## config.mk

```make
export PLATFORM = ihp-sg13g2
export DESIGN_NAME = cam_stream_tx
export DESIGN_NICKNAME = d
export VERILOG_FILES = /design/src/rtl/cam_stream_tx.sv
export SDC_FILE = /design/constraint.sdc
export NUM_CORES = 1
export LEC_CHECK = 0
export BUFFER_PORTS_ARGS = -buffer_cell sg13g2_buf_2
export CORE_AREA = 24 24 182 185
export CTS_CLUSTER_DIAMETER = 30
export DETAILED_ROUTE_END_ITERATION = 7
export DIE_AREA = 0 0 206 209
export PLACE_DENSITY_LB_ADDON = 0.2
export SLEW_MARGIN = 20
export SYNTH_ARGS = -nofsm -noshare
export SYNTH_HDL_FRONTEND = slang
export SYNTH_SLANG_ARGS = --single-unit
```

## constraint.sdc

```tcl
create_clock -name PCLK -period 5 [get_ports PCLK]
set_clock_uncertainty 0.15 [all_clocks]
set_input_delay 0.25 -clock PCLK [delete_from_list [all_inputs] [get_ports PCLK]]
set_output_delay 0.25 -clock PCLK [all_outputs]
set_load 0.03 [all_outputs]
```

## src/rtl/cam_stream_tx.sv

```systemverilog
// Emulated 8-bit parallel camera port: frame/line sync generation with RGB565 pixels
// sent high byte first, sourced from an external line buffer or a built-in pattern.
//
// state  | meaning
// IDLE   | waiting for EN, all outputs quiet
// VSYNC  | CamVsync high
// VBACK  | vertical back porch, first line prefetch
// HACT   | active bytes, CamHsync high
// HBLANK | horizontal blank, next line prefetch
// VFRONT | vertical front porch, FRAME_DONE on last cycle
module cam_stream_tx #(
  parameter int H_ACTIVE     = 320,
  parameter int V_ACTIVE     = 240,
  parameter int H_BLANK      = 144,
  parameter int V_SYNC_CLKS  = 2352,
  parameter int V_BACK_CLKS  = 13328,
  parameter int V_FRONT_CLKS = 7840
) (
  input  logic        PCLK,
  input  logic        RST_N,
  input  logic        EN,
  input  logic [1:0]  PATTERN_SEL,
  input  logic [15:0] SOLID_COLOR,
  output logic [9:0]  LB_RD_ADDR,
  output logic        LB_RD_N,
  input  logic [15:0] LB_RD_DATA,
  output logic        LINE_START,
  output logic [8:0]  CUR_LINE,
  output logic        CamVsync,
  output logic        CamHsync,
  output logic [7:0]  CamData,
  output logic        FRAME_DONE
);

  localparam int LINE_BYTES = 2 * H_ACTIVE;
  localparam int MAX_A      = (LINE_BYTES > H_BLANK) ? LINE_BYTES : H_BLANK;
  localparam int MAX_B      = (V_SYNC_CLKS > V_BACK_CLKS) ? V_SYNC_CLKS : V_BACK_CLKS;
  localparam int MAX_C      = (MAX_A > MAX_B) ? MAX_A : MAX_B;
  localparam int MAX_LEN    = (MAX_C > V_FRONT_CLKS) ? MAX_C : V_FRONT_CLKS;
  localparam int CNT_W      = $clog2(MAX_LEN + 1);
  localparam int BAR_PIX    = H_ACTIVE / 8;

  typedef enum logic [2:0] {IDLE, VSYNC, VBACK, HACT, HBLANK, VFRONT} state_t;

  state_t             state, nextState;
  logic [CNT_W-1:0]   cnt, nextCnt;
  logic [9:0]         lineCnt, nextLine;
  logic [1:0]         patSel;
  logic [15:0]        solidColor;
  logic [9:0]         fetchPix, fetchPixNext;
  logic [2:0]         barIdx;
  logic [6:0]         barCnt;
  logic [7:0]         lowByte;
  logic [15:0]        pixWord;
  logic               nextRead, firstPix, nextHigh, nextLow, enterFrame;

  function automatic logic [15:0] barColor(input logic [2:0] idx);
    case (idx)
      3'd0:    barColor = 16'hFFFF;
      3'd1:    barColor = 16'hFFE0;
      3'd2:    barColor = 16'h07FF;
      3'd3:    barColor = 16'h07E0;
      3'd4:    barColor = 16'hF81F;
      3'd5:    barColor = 16'hF800;
      3'd6:    barColor = 16'h001F;
      default: barColor = 16'h0000;
    endcase
  endfunction

  always_ff @(posedge PCLK or negedge RST_N) begin
    if (!RST_N) begin
      state   <= IDLE;
      cnt     <= '0;
      lineCnt <= '0;
    end else begin
      state   <= nextState;
      cnt     <= nextCnt;
      lineCnt <= nextLine;
    end
  end

  always_comb begin
    nextState = state;
    nextCnt   = cnt - 1'b1;
    nextLine  = lineCnt;
    case (state)
      IDLE: begin
        nextCnt = '0;
        if (EN) begin
          nextState = VSYNC;
          nextCnt   = CNT_W'(V_SYNC_CLKS - 1);
          nextLine  = '0;
        end
      end
      VSYNC: if (cnt == '0) begin
        nextState = VBACK;
        nextCnt   = CNT_W'(V_BACK_CLKS - 1);
      end
      VBACK: if (cnt == '0) begin
        nextState = HACT;
        nextCnt   = CNT_W'(LINE_BYTES - 1);
      end
      HACT: if (cnt == '0) begin
        nextState = HBLANK;
        nextCnt   = CNT_W'(H_BLANK - 1);
        nextLine  = lineCnt + 1'b1;
      end
      HBLANK: if (cnt == '0) begin
        if (lineCnt < 10'(V_ACTIVE)) begin
          nextState = HACT;
          nextCnt   = CNT_W'(LINE_BYTES - 1);
        end else begin
          nextState = VFRONT;
          nextCnt   = CNT_W'(V_FRONT_CLKS - 1);
        end
      end
      VFRONT: if (cnt == '0) begin
        if (EN) begin
          nextState = VSYNC;
          nextCnt   = CNT_W'(V_SYNC_CLKS - 1);
          nextLine  = '0;
        end else begin
          nextState = IDLE;
          nextCnt   = '0;
        end
      end
      default: begin
        nextState = IDLE;
        nextCnt   = '0;
      end
    endcase
  end

  // Fetch for pixel p lands two cycles before byte 2p; in HACT the down-counter is odd on even bytes.
  always_comb begin
    enterFrame   = (nextState == VSYNC) && (state != VSYNC);
    nextRead     = ((nextState == VBACK) && (nextCnt == CNT_W'(1)))
                || ((nextState == HBLANK) && (nextCnt == CNT_W'(1)) && (nextLine < 10'(V_ACTIVE)))
                || ((nextState == HACT) && nextCnt[0] && (nextCnt > CNT_W'(1)));
    firstPix     = (nextState != HACT);
    fetchPixNext = firstPix ? 10'd0 : fetchPix + 10'd1;
    nextHigh     = (nextState == HACT) && nextCnt[0];
    nextLow      = (nextState == HACT) && !nextCnt[0];
    case (patSel)
      2'd0:    pixWord = LB_RD_DATA;
      2'd1:    pixWord = barColor(barIdx);
      2'd2:    pixWord = {6'd0, fetchPix} + {6'd0, lineCnt};
      default: pixWord = solidColor;
    endcase
  end

  always_ff @(posedge PCLK or negedge RST_N) begin
    if (!RST_N) begin
      patSel     <= '0;
      solidColor <= '0;
      fetchPix   <= '0;
      barIdx     <= '0;
      barCnt     <= '0;
      lowByte    <= '0;
      LB_RD_ADDR <= '0;
      LB_RD_N    <= 1'b1;
      LINE_START <= 1'b0;
      CamVsync   <= 1'b0;
      CamHsync   <= 1'b0;
      CamData    <= '0;
      FRAME_DONE <= 1'b0;
    end else begin
      if (enterFrame) begin
        patSel     <= PATTERN_SEL;
        solidColor <= SOLID_COLOR;
      end
      if (nextRead) begin
        fetchPix <= fetchPixNext;
        if (firstPix || barCnt == '0) begin
          barIdx <= firstPix ? 3'd0 : barIdx + 3'd1;
          barCnt <= 7'(BAR_PIX - 1);
        end else begin
          barCnt <= barCnt - 7'd1;
        end
        if (patSel == 2'd0) LB_RD_ADDR <= fetchPixNext;
      end
      LB_RD_N    <= !(nextRead && patSel == 2'd0);
      LINE_START <= ((nextState == VBACK) && (state == VSYNC))
                 || ((nextState == HBLANK) && (state == HACT) && (nextLine < 10'(V_ACTIVE)));
      CamVsync   <= (nextState == VSYNC);
      CamHsync   <= (nextState == HACT);
      FRAME_DONE <= (nextState == VFRONT) && (nextCnt == '0);
      if (nextHigh) begin
        CamData <= pixWord[15:8];
        lowByte <= pixWord[7:0];
      end else if (nextLow) begin
        CamData <= lowByte;
      end else begin
        CamData <= '0;
      end
    end
  end

  assign CUR_LINE = lineCnt[8:0];

endmodule

```

==> metrics.cfg, run 1 <==
[place]
routabilityCongestion = 0.539
dp_hpwl_mm = 19.4
placedInstanceArea_sq_um = 11400
port_buffers = 68
dpl.cell_count = 805

[floorplanning]
die_area_sq_um = 43100
num_rows = 41
tap_cells = 0
die_w_microns = 206
initial_core_util_pct = 45.0
die_h_microns = 209
io_pins = 69
core_area_sq_um = 24500

[setup_path]
criticalPathCategory = flop to flop
critical_path_required_ns = 5.02
critPathArrivalTime_ns = 3.19
crit_path_max_fanout = 8
end_kind = flop
start_kind = flop

[routing]
wl_metal3_mm = 11.0
via_count = 5754
dr.max_layer_used = Metal5
dr.pass1.iters = 5
metal4_length_mm = 1.25
wl_metal2_mm = 12.0
viasPerCell = 6.85
wl_per_cell_microns = 28.9
first_iter_violations = 434
drc = 0
drtAntennaViolNets = 0
totalWireLength_mm = 24.2

[final_layout]
design_area_sq_um = 12500
nets = 879
antenna_cells = 0
drive_above_1_share_pct = 11.2
final_util_pct = 50.9
stdcell_count = 840
syn_to_final_growth_pct = 13.1

[clock_network]
clockRootBuffer = buf_8
cts_buffers = 17
clock_sinks = 96
cts.clk_slew.worst_paths_ns = 0.03
clk_latency_ns = 0.32
ctsResizeCount = 0
ctsLongestPathBuffers = 2
cts_tree = built
cts.htree.levels = 4

[logic_synthesis]
yosysTopAreaCell = dfrbpq_1
syn_area_sq_um = 11000
synth_top_cells_by_area = dfrbpq_1 (43%), o21ai_1 (8.5%), nor2_1 (4.7%)
synth_top_area_share_pct = 42.7
syn_inst = 749
synthFlopType = dfrbpq_1
ys_ff_latch = 96
synth_fp_nets = 786
ys_top_cells_by_count = o21ai_1 (103), dfrbpq_1 (96), nor2_1 (71), nand2_1 (68), buf_1 (66)
syn_area_per_cell_sq_um = 14.7
synthDistinctLibCells = 36
synth.most_common_cell = o21ai_1
yosysWarnings = 1
seq_area_frac_synth_pct = 42.7

[sta]
rsz0062_at_grt = false
finalCritPeriodShare_pct = 63.3
relSlewSlack_pct = 83.0
slew_viol_final = 0
setup-tns-final_ns = 0
fmax_mhz = 316
fin_crit_ns = 3.16
finalHoldViolations = 0
worst_pin_slew_ns = 0.427
drv_fanout = 1
setup_viol = 0

[pwr]
switching_share_pct = 32.9
p_leak_uw = 0.825
p_int_uw = 2390
p_seq_share_pct = 44.8
p_per_area_nw_per_um2 = 286
power_frac_comb_pct = 35.3
vdd_drop_max_uv = 2380
p_sw_uw = 1170
power.total_uw = 3560
p_clk_share_pct = 19.9

[global_routing]
grt_max_degree = 17
grt_pass1_vias = 5694
grt_pass1_wl_mm = 37.6
grt_remaining_overflow = 0
antenna_found_initial = 0
grt_use_total_pct = 7.56

[outcome]
status = finished, violations left
violations = fanout limit

[min_path]
min_path_type = input pin to flop

[run]
max_cap_viol_count = 0

[sequential cells by signal (all words and copies together), names as in the netlist, 7 cells and up]
register,cells
CamData,8
LB_RD_ADDR,10
barCnt,7
cnt,14
fetchPix,10
lineCnt,10
lowByte,8
solidColor,16
[critical path, cell delays in order, from the launching register on]
cell and delay (ns):
dfrbpq_1 0.22, or4_1 0.31, nor4_2 0.26, buf_1 0.22, buf_1 0.18, nor2_2 0.05, o21ai_1 0.12, nand4_1 0.26
nor4_2 0.43, mux2_2 0.28, buf_1 0.15, buf_1 0.18, o21ai_1 0.15, o21ai_1 0.07
[placed cells by master, fill, tap and decap left out, types with 3 or more instances in the layout]
cell type,Yosys,routed
mux2_1,22,22
and3_1,3,3
xor2_1,9,9
a221oi_1,14,14
buf_16,1,16
dfrbpq_1,96,96
nand4_1,23,23
or4_1,5,5
dlygate4sd3_1,0,18
nor4_1,13,13
nor2_1,71,71
nand3b_1,7,7
o21ai_1,103,103
a22oi_1,9,9
or2_1,7,7
a21oi_1,54,54
or3_1,5,5
nor2b_1,8,8
nand3_1,22,22
nand2b_1,5,5
buf_1,66,65
xnor2_1,24,24
nor3_1,29,29
a21o_1,13,13
buf_2,4,68
inv_1,37,37
and2_1,14,14
nand2_1,68,68
[repair_timing]
item | CTS | global route
endpoints found under the hold margin | 18 | 0
setup buffers | 0 | 0
hold buffers | 18 | 0
[kinds of logic (layout without fill, tap and decap cells)]
kind of cell / after synthesis / count (layout) / synth area share [%]
AND/OR/NAND/NOR: 288 / 288 / 23.2
AO/OA/AOI/OAI: 193 / 193 / 17.2
buffers and inverters: 114 / 205 / 8.12
flip-flops: 96 / 96 / 42.7
XOR/XNOR: 33 / 33 / 4.35
multiplexers: 25 / 25 / 4.49
[layer usage]
| metal | global-route usage, % | up-vias |
|---|---|---|
| Metal5 | 0 | - |
| Metal3 | 12.5 | 232 |
| Metal2 | 17.7 | 2660 |
| Metal4 | 0.522 | 4 |
| Metal1 | - | 2858 |
[metrics by stage]
| stage | worst slack [ns] | hold WS, ns |
|---|---|---|
| floorplan | 2.59 | 0.101 |
| global placement | 2.04 | 0.124 |
| detailed placement | 1.91 | 0.129 |
| CTS | 1.89 | 0.0993 |
| global route | 1.55 | 0.0547 |
| finish | 1.84 | 0.115 |
[power by group through the flow]
stage               logic [uW]  registers, uW  clock network [uW]
floorplan                  957           1590                   0
global placement          1220           1600                   0
detailed placement        1240           1610                   0
CTS                       1260           1600                 723
global route              1400           1620                 757
finish                    1260           1600                 708
[final cells by class]
type                    count  area, sq um
clock buffers              17          749
fillers                  1401        12000
inverters                  37          201
multi-input cells         539         5420
flip-flops and latches     96         4700
repair buffers            151         1380
[path summary, 6_finish.rpt]
check,slack (ns),start,cells past startpoint,end
max,1.84,cnt[3]$_DFF_PN0_,13,LB_RD_ADDR[9]$_DFFE_PN0P_
min in group asynchronous,0.22,RST_N,2,CamData[4]$_DFF_PN0_
max in group asynchronous,3.92,RST_N,4,fetchPix[7]$_DFFE_PN0P_
min,0.11,LB_RD_DATA[4],5,lowByte[4]$_DFFE_PN0P_
max reg2reg,1.84,cnt[3]$_DFF_PN0_,13,LB_RD_ADDR[9]$_DFFE_PN0P_
min reg2reg,0.14,barCnt[6]$_DFFE_PN0P_,2,barCnt[6]$_DFFE_PN0P_
No activity file was read; power rests on OpenSTA's default activity.
==> run 2, diff against run 1 <==
--- a/config.mk
+++ b/config.mk
@@ -5,11 +5,12 @@
 export SDC_FILE = /design/constraint.sdc
 export NUM_CORES = 1
 export LEC_CHECK = 0
+export ABC_AREA = 1
 export BUFFER_PORTS_ARGS = -buffer_cell sg13g2_buf_2
-export CORE_AREA = 24 24 182 185
+export CORE_AREA = 24 24 173 176
 export CTS_CLUSTER_DIAMETER = 30
 export DETAILED_ROUTE_END_ITERATION = 7
-export DIE_AREA = 0 0 206 209
+export DIE_AREA = 0 0 197 200
 export PLACE_DENSITY_LB_ADDON = 0.2
 export SLEW_MARGIN = 20
 export SYNTH_ARGS = -nofsm -noshare
==> constraint.sdc (replaced) <==
create_clock -name PCLK -period 2.7 [get_ports PCLK]
set_clock_uncertainty 0.15 [all_clocks]
set_input_delay 0.135 -clock PCLK [delete_from_list [all_inputs] [get_ports PCLK]]
set_output_delay 0.135 -clock PCLK [all_outputs]
set_load 0.03 [all_outputs]
==> run 2 against run 1 <==
The run still ends with fanout limit unresolved. Fmax is 28% higher. Final cell count is 2.3% lower. Core utilization is 2.9 points higher. Synthesized area is 11% lower. Synthesized cell count is 8.5% lower.
==> metrics.cfg, run 2 <==
[place]
port_buffers = 68  ; unchanged
dpl.cell_count = 764  ; -5.1%
routabilityCongestion = 0.561  ; +4.1%
dp_hpwl_mm = 15.7  ; -19%

[routing]
metal4_length_microns = 547  ; -56%
via_count = 4979  ; -13%
first_iter_violations = 243  ; -44%
wl_metal3_mm = 9.20  ; -16%
viasPerCell = 6.06  ; -11%
drc = 0  ; unchanged
wl_metal2_mm = 10.4  ; -13%
dr.max_layer_used = Metal4
totalWireLength_mm = 20.2  ; -17%
dr.pass1.iters = 5  ; unchanged
wl_per_cell_microns = 24.6  ; -15%
drtAntennaViolNets = 0  ; unchanged

[clock_network]
clock_sinks = 96  ; unchanged
clockRootBuffer = buf_8
cts_tree = built
cts.htree.levels = 4  ; unchanged
clk_latency_ns = 0.31  ; about the same
cts_buffers = 17  ; unchanged
ctsLongestPathBuffers = 2  ; unchanged
cts.clk_slew.worst_paths_ns = 0.03  ; about the same

[logic_synthesis]
synth_top_cells_by_area = dfrbpq_1 (48%), nand2_1 (12%), nand3_1 (5.0%)
synthFlopType = dfrbpq_1
ys_ff_latch = 96  ; unchanged
synth_top_area_share_pct = 47.8  ; +5.1 points
syn_area_sq_um = 9830  ; -11%
ys_top_cells_by_count = nand2_1 (163), dfrbpq_1 (96), inv_1 (83), nand3_1 (54), o21ai_1 (52)
yosysWarnings = 1  ; unchanged
synth.most_common_cell = nand2_1
syn_area_per_cell_sq_um = 14.4  ; -2.4%
yosysTopAreaCell = dfrbpq_1
seq_area_frac_synth_pct = 47.8  ; +5.1 points
synthDistinctLibCells = 32  ; -11%
syn_inst = 685  ; -8.5%
synth_fp_nets = 722  ; -8.1%

[setup_path]
start_kind = flop
r2r_start = cnt[0]$_DFF_PN0_
r2r-end = fetchPix[6]$_DFFE_PN0P_
reg2reg_depth = 17  ; +4
crit_path_max_fanout = 8  ; unchanged
criticalPathCategory = flop to flop
critPathArrivalTime_ns = 2.49  ; -0.70 ns
end_kind = flop
critical_path_required_ns = 2.71  ; -2.31 ns
r2r_slack_ns = 0.22  ; -1.61 ns

[min_path]
whs_path_depth = 5  ; unchanged
hp-start = LB_RD_DATA[0]
min_path_type = input pin to flop
min_to = lowByte[0]$_DFFE_PN0P_

[pwr]
p_leak_uw = 0.708  ; -14%
p_per_area_nw_per_um2 = 273  ; -4.3%
power.total_uw = 3220  ; -9.4%
vdd_drop_max_uv = 4380  ; +84%

[sta]
worst_pin_slew_ns = 0.468  ; +0.0411 ns
relSlewSlack_pct = 81.3  ; -1.6 points
slew_viol_final = 0  ; unchanged
fin_crit_ns = 2.48  ; -0.689 ns
drv_fanout = 1  ; unchanged
setup_viol = 0  ; unchanged
finalHoldViolations = 0  ; unchanged
fmax_mhz = 404  ; +28%
finalCritPeriodShare_pct = 91.7  ; +28 points

[outcome]
violations = fanout limit
status = finished, violations left

[final_layout]
antenna_cells = 0  ; unchanged
largest_register_ffs = 16  ; unchanged
nFillCells = 1236  ; -12%
nets = 860  ; -2.2%
reg_top3 = solidColor (16), cnt (14)
final_common_cell = nand2_1
drive_above_1_share_pct = 17.4  ; +6.2 points
top_register = solidColor
final_cell_mix = nand2_1 (163), dfrbpq_1 (96), inv_1 (83)
stdcell_count = 821  ; -2.3%
syn_to_final_growth_pct = 19.9

[global_routing]
grt_use_total_pct = 6.98  ; -0.58 points
grt_remaining_overflow = 0  ; unchanged
grt_pass1_wl_mm = 31.6  ; -16%
grt_max_degree = 17  ; unchanged
antenna_found_initial = 0  ; unchanged
grt_pass1_vias = 5042  ; -11%

[floorplanning]
io_pins = 69  ; unchanged
initial_core_util_pct = 44.8  ; -0.20 points
tap_cells = 0  ; unchanged
core_area_sq_um = 21900  ; -10%
die_w_microns = 197  ; -4.4%
num_rows = 39  ; -4.9%
die_area_sq_um = 39400  ; -8.5%
die_h_microns = 200  ; -4.3%

[run]
max_cap_viol_count = 0  ; unchanged

-- run 2: critical path, stage by stage (launching register included) --
cell and delay (ns):
dfrbpq_1 0.20, nor2_2 0.10, nand4_1 0.13, buf_4 0.12
nor3_2 0.12, buf_1 0.11, nand4_1 0.16, nor2_1 0.10
nand2_1 0.07, nand3_1 0.06, nand2_1 0.06, nor2b_1 0.11
nand3_1 0.14, o21ai_1 0.17, nand2_2 0.16, buf_2 0.15
buf_1 0.12, o21ai_1 0.11
-- run 2: final cells by class --
| type | count | area (sq um) | share of cell area (%) |
|---|---|---|---|
| clock buffers | 17 | 749 | 6.35 |
| inverters | 87 | 481 | 4.08 |
| multi-input cells | 470 | 4310 | 36.5 |
| flip-flops and latches | 96 | 4700 | 39.9 |
| repair buffers | 151 | 1560 | 13.2 |
-- run 2: kinds of logic (layout without fill, tap and decap cells) --
| group | count (synthesis) | count (layout) | share of synthesized area (%) |
|---|---|---|---|
| flip-flops | 96 | 96 | 47.8 |
| AND/OR/NAND/NOR | 355 | 355 | 30.3 |
| AO/OA/AOI/OAI | 86 | 86 | 8.50 |
| multiplexers | 16 | 16 | 2.95 |
| XOR/XNOR | 13 | 13 | 1.92 |
| buffers and inverters | 119 | 255 | 8.47 |
-- run 2: worst max path at each step --
stage	from	to	cells after the start	slack [ns]
final	cnt[0]$_DFF_PN0_	fetchPix[6]$_DFFE_PN0P_	17	0.22
after global routing	cnt[0]$_DFF_PN0_	fetchPix[5]$_DFFE_PN0P_	17	-0.01
after CTS	cnt[0]$_DFF_PN0_	barIdx[2]$_DFFE_PN0P_	16	0.17
after detailed placement	cnt[0]$_DFF_PN0_	barCnt[4]$_DFFE_PN0P_	16	0.17
after global placement	cnt[0]$_DFF_PN0_	barIdx[2]$_DFFE_PN0P_	16	0.24
after floorplan	cnt[0]$_DFF_PN0_	LB_RD_ADDR[0]$_DFFE_PN0P_	21	0.61
-- run 2: what timing repair did --
action / in CTS / in global routing
hold buffers: 31 / 3
endpoints found under the setup margin: 0 / 19
gates resized for setup: 0 / 1
endpoints found under the hold margin: 34 / 3
setup buffers: 0 / 6
-- run 2: through the flow --
step           util [%]  cell area [sq um]  setup slack, ns  setup TNS [ns]  hold WS (ns)
2_1_floorplan         -               9830            0.608               0        0.0820
3_3_place_gp       47.6              10400            0.244               0         0.107
3_5_place_dp       47.6              10400            0.174               0         0.116
4_1_cts            53.3              11700            0.168               0       0.00375
5_1_grt            53.8              11800          -0.0127         -0.0127        0.0570
6_report           53.8              11800            0.224               0        0.0275
-- run 2: power by group --
group          internal, uW  switching [uW]
Combinational          42.6            31.1
Clock                   887             416
Sequential             1850               0
Total                  2780             447
-- run 2: metal layers --
layer   vias to the layer above  track usage, %
Metal5                        -               0
Metal4                        0               0
Metal3                      104            11.4
Metal2                     2333            17.1
Metal1                     2542               -
==> run 3, diff against run 2 <==
--- a/config.mk
+++ b/config.mk
@@ -7,11 +7,11 @@
 export LEC_CHECK = 0
 export ABC_AREA = 1
 export BUFFER_PORTS_ARGS = -buffer_cell sg13g2_buf_2
-export CORE_AREA = 24 24 173 176
+export CORE_AREA = 24 24 166 169
 export CTS_CLUSTER_DIAMETER = 30
 export DETAILED_ROUTE_END_ITERATION = 7
-export DIE_AREA = 0 0 197 200
-export PLACE_DENSITY_LB_ADDON = 0.2
+export DIE_AREA = 0 0 190 193
+export PLACE_DENSITY = 0.78
 export SLEW_MARGIN = 20
 export SYNTH_ARGS = -nofsm -noshare
 export SYNTH_HDL_FRONTEND = slang
==> run 3 against run 2 <==
The run still ends with fanout limit unresolved. Non-clock buffer count down 8. Count of clock-buffer cells in the layout unchanged. Register-to-register slack lost 0.02 ns. Global-route usage increased by 0.48 points. Die area shrank 6.9%. Setup slack worse by 0.015 ns. Wire length grew 0.31%. Combinational power down 8.8%. Sequential share of layout area increased by 0.42 points. Critical endpoint is now LB_RD_ADDR[6]$_DFFE_PN0P_. Largest power group unchanged.
==> metrics.cfg, run 3 (synthesized netlist as in run 2, its figures left out) <==
[outcome]
status = finished, violations left
violations = fanout limit

[pwr]
p_sw_uw = 439  ; -1.9%
p_clk_share_pct = 40.4  ; about the same
power_frac_comb_pct = 2.1  ; -0.2 points
p_per_area_nw_per_um2 = 275  ; +0.57%
switching_share_pct = 13.7  ; -0.20 points
p_int_uw = 2770  ; -0.23%
power.total_uw = 3210  ; -0.46%
vdd_drop_max_uv = 6710  ; +53%
p_seq_share_pct = 57.5  ; +0.2 points
p_leak_uw = 0.584  ; -18%

[floorplanning]
core_area_sq_um = 19800  ; -9.7%
die_w_microns = 190  ; -3.6%
num_rows = 37  ; -5.1%
io_pins = 69  ; unchanged
tap_cells = 0  ; unchanged
initial_core_util_pct = 49.7  ; +4.8 points
die_h_microns = 193  ; -3.5%
die_area_sq_um = 36700  ; -6.9%

[setup_path]
cpMostUsedCell = nand2_2
crit_path_start = cnt[0]$_DFF_PN0_
r2r_start = cnt[0]$_DFF_PN0_
crit_path_max_fanout = 7  ; -1
criticalPathCategory = flop to flop
critical_path_required_ns = 2.73  ; +0.02 ns
critPathArrivalTime_ns = 2.52  ; +0.03 ns
end_kind = flop
start_kind = flop
r2r_slack_ns = 0.21  ; -0.02 ns
crit_slowest_cell = nand3_1
cpPeakStageDelay_ns = 0.23  ; +0.03 ns
path_cells = nor2_2 > nand4_1 > buf_2 > buf_1 > nor4_2 > nand3_1 > o21ai_1 > nand2_2 > nand2_1 > nand2b_2 > nor2_2 > nand3_1 > nand2_1 > nand2_2 > nand2_2 > buf_1 > buf_1 > nand3_1 > nand2_2

[clock_network]
cts_buffers = 17  ; unchanged
clockRootBuffer = buf_8
clock_sinks = 96  ; unchanged
cts_tree = built
clk_latency_ns = 0.30  ; about the same
cts.clk_slew.worst_paths_ns = 0.03  ; about the same
cts.htree.levels = 4  ; unchanged
ctsLongestPathBuffers = 2  ; unchanged

[global_routing]
antenna_found_initial = 0  ; unchanged
grt_max_degree = 17  ; unchanged
grt_use_total_pct = 7.46  ; +0.48 points
grt_pass1_wl_mm = 31.5  ; -0.32%
grt_remaining_overflow = 0  ; unchanged
grt_pass1_vias = 5021  ; -0.42%

[sta]
drv_fanout = 1  ; unchanged
timing.hold.ws_ns = 0.0160  ; -0.0115 ns
worst_pin_slew_ns = 0.400  ; -0.0673 ns
finalHoldViolations = 0  ; unchanged
setup-tns-final_ns = 0  ; unchanged
fmax_mhz = 401  ; -0.60%
setup_viol = 0  ; unchanged
finalCritPeriodShare_pct = 92.3  ; +0.56 points
slew_viol_final = 0  ; unchanged
rsz0062_at_grt = false
relSlewSlack_pct = 84.0  ; +2.7 points
fin_crit_ns = 2.49  ; +0.0150 ns

[routing]
dr.pass1.iters = 4  ; -1
drc = 0  ; unchanged
wl_metal2_mm = 10.6  ; +1.7%
drtAntennaViolNets = 0  ; unchanged
via_count = 4944  ; -0.70%
wl_metal3_mm = 8.92  ; -3.1%
wl_per_cell_microns = 24.9  ; +1.3%
totalWireLength_mm = 20.2  ; +0.31%
metal4_length_microns = 710  ; +30%
first_iter_violations = 221  ; -9.1%
viasPerCell = 6.08  ; +0.27%

[place]
dp_hpwl_mm = 15.7  ; +0.30%
port_buffers = 68  ; unchanged
routabilityCongestion = 0.563  ; +0.43%

[final_layout]
top_register = solidColor
nFillCells = 1056  ; -15%
register_area_sq_um = 4700  ; unchanged
nets = 852  ; -0.93%
final_common_cell = nand2_1
antenna_cells = 0  ; unchanged
final_cell_mix = nand2_1 (163), dfrbpq_1 (96), inv_1 (83)
multi_input_area_sq_um = 4310  ; about the same
drive_above_1_share_pct = 17.7  ; +0.29 points
syn_to_final_growth_pct = 18.7
largest_register_ffs = 16  ; unchanged
reg_top3 = solidColor (16), cnt (14)

[min_path]
hp-start = LB_RD_DATA[15]
min_path_type = input pin to flop

[run]
max_cap_viol_count = 0  ; unchanged

-- run 3: changes by cell type in the layout (fill, tap and decap cells not counted), sizes merged --
cell / previous run / this run
buf: 134 / 133
dlygate4sd3: 34 / 27
-- run 3: worst paths after layout --
| kind | to | cells after the start |
|---|---|---|
| max | LB_RD_ADDR[6]$_DFFE_PN0P_ | 19 |
| min | CamData[7]$_DFF_PN0_ | 5 |
| max reg2reg | LB_RD_ADDR[6]$_DFFE_PN0P_ | 19 |
| min reg2reg | barCnt[6]$_DFFE_PN0P_ | 2 |
| max in group asynchronous | lowByte[6]$_DFFE_PN0P_ | 5 |
| min in group asynchronous | cnt[6]$_DFF_PN0_ | 2 |
-- run 3: area by class of cell --
| cell class | count | share of cell area [%] |
|---|---|---|
| clock buffers | 17 | 6.42 |
| inverters | 87 | 4.12 |
| multi-input cells | 470 | 36.9 |
| flip-flops and latches | 96 | 40.3 |
| repair buffers | 143 | 12.3 |
-- run 3: worst max-delay path: cells and delay by family (launching register included) --
kind                   cells  cell delay [ns]
buffers and inverters      4             0.52
DFF                        1             0.20
AOI/OAI and AO/OA          1             0.16
and+or+nand+nor           14             1.35
-- run 3: power by group through the flow --
stage	registers (uW)	clock network, uW	logic (uW)
after floorplan	1860	0	0.210
after global placement	1860	0	41.1
after detailed placement	1860	0	42.4
after CTS	1850	1310	66.5
after global routing	1850	1370	72.0
final	1850	1300	67.2
-- run 3: per-layer routing --
metal,vias up,share of wire [%],GRT usage [%]
Metal3,148,44,11.9
Metal4,0,3.5,0.198
Metal2,2266,52,18.6
Metal5,-,0,0
Metal1,2530,-,-
-- run 3: repair_timing --
action / in CTS / in global routing
setup buffers: 0 / 10
endpoints found under the setup margin: 0 / 41
hold endpoints to repair: 31 / 0
hold buffers: 27 / 0
resized for setup: 0 / 4
-- run 3: through the flow --
step           cell area (sq um)  worst slack [ns]  cells  utilization (%)
2_1_floorplan               9830             0.608    685                -
3_3_place_gp               10400             0.125    759             52.4
3_5_place_dp               10400            0.0553    759             52.4
4_1_cts                    11600           0.00602    803             58.4
5_1_grt                    11700            0.0195    813             58.9
6_report                   11700             0.209    813             58.9
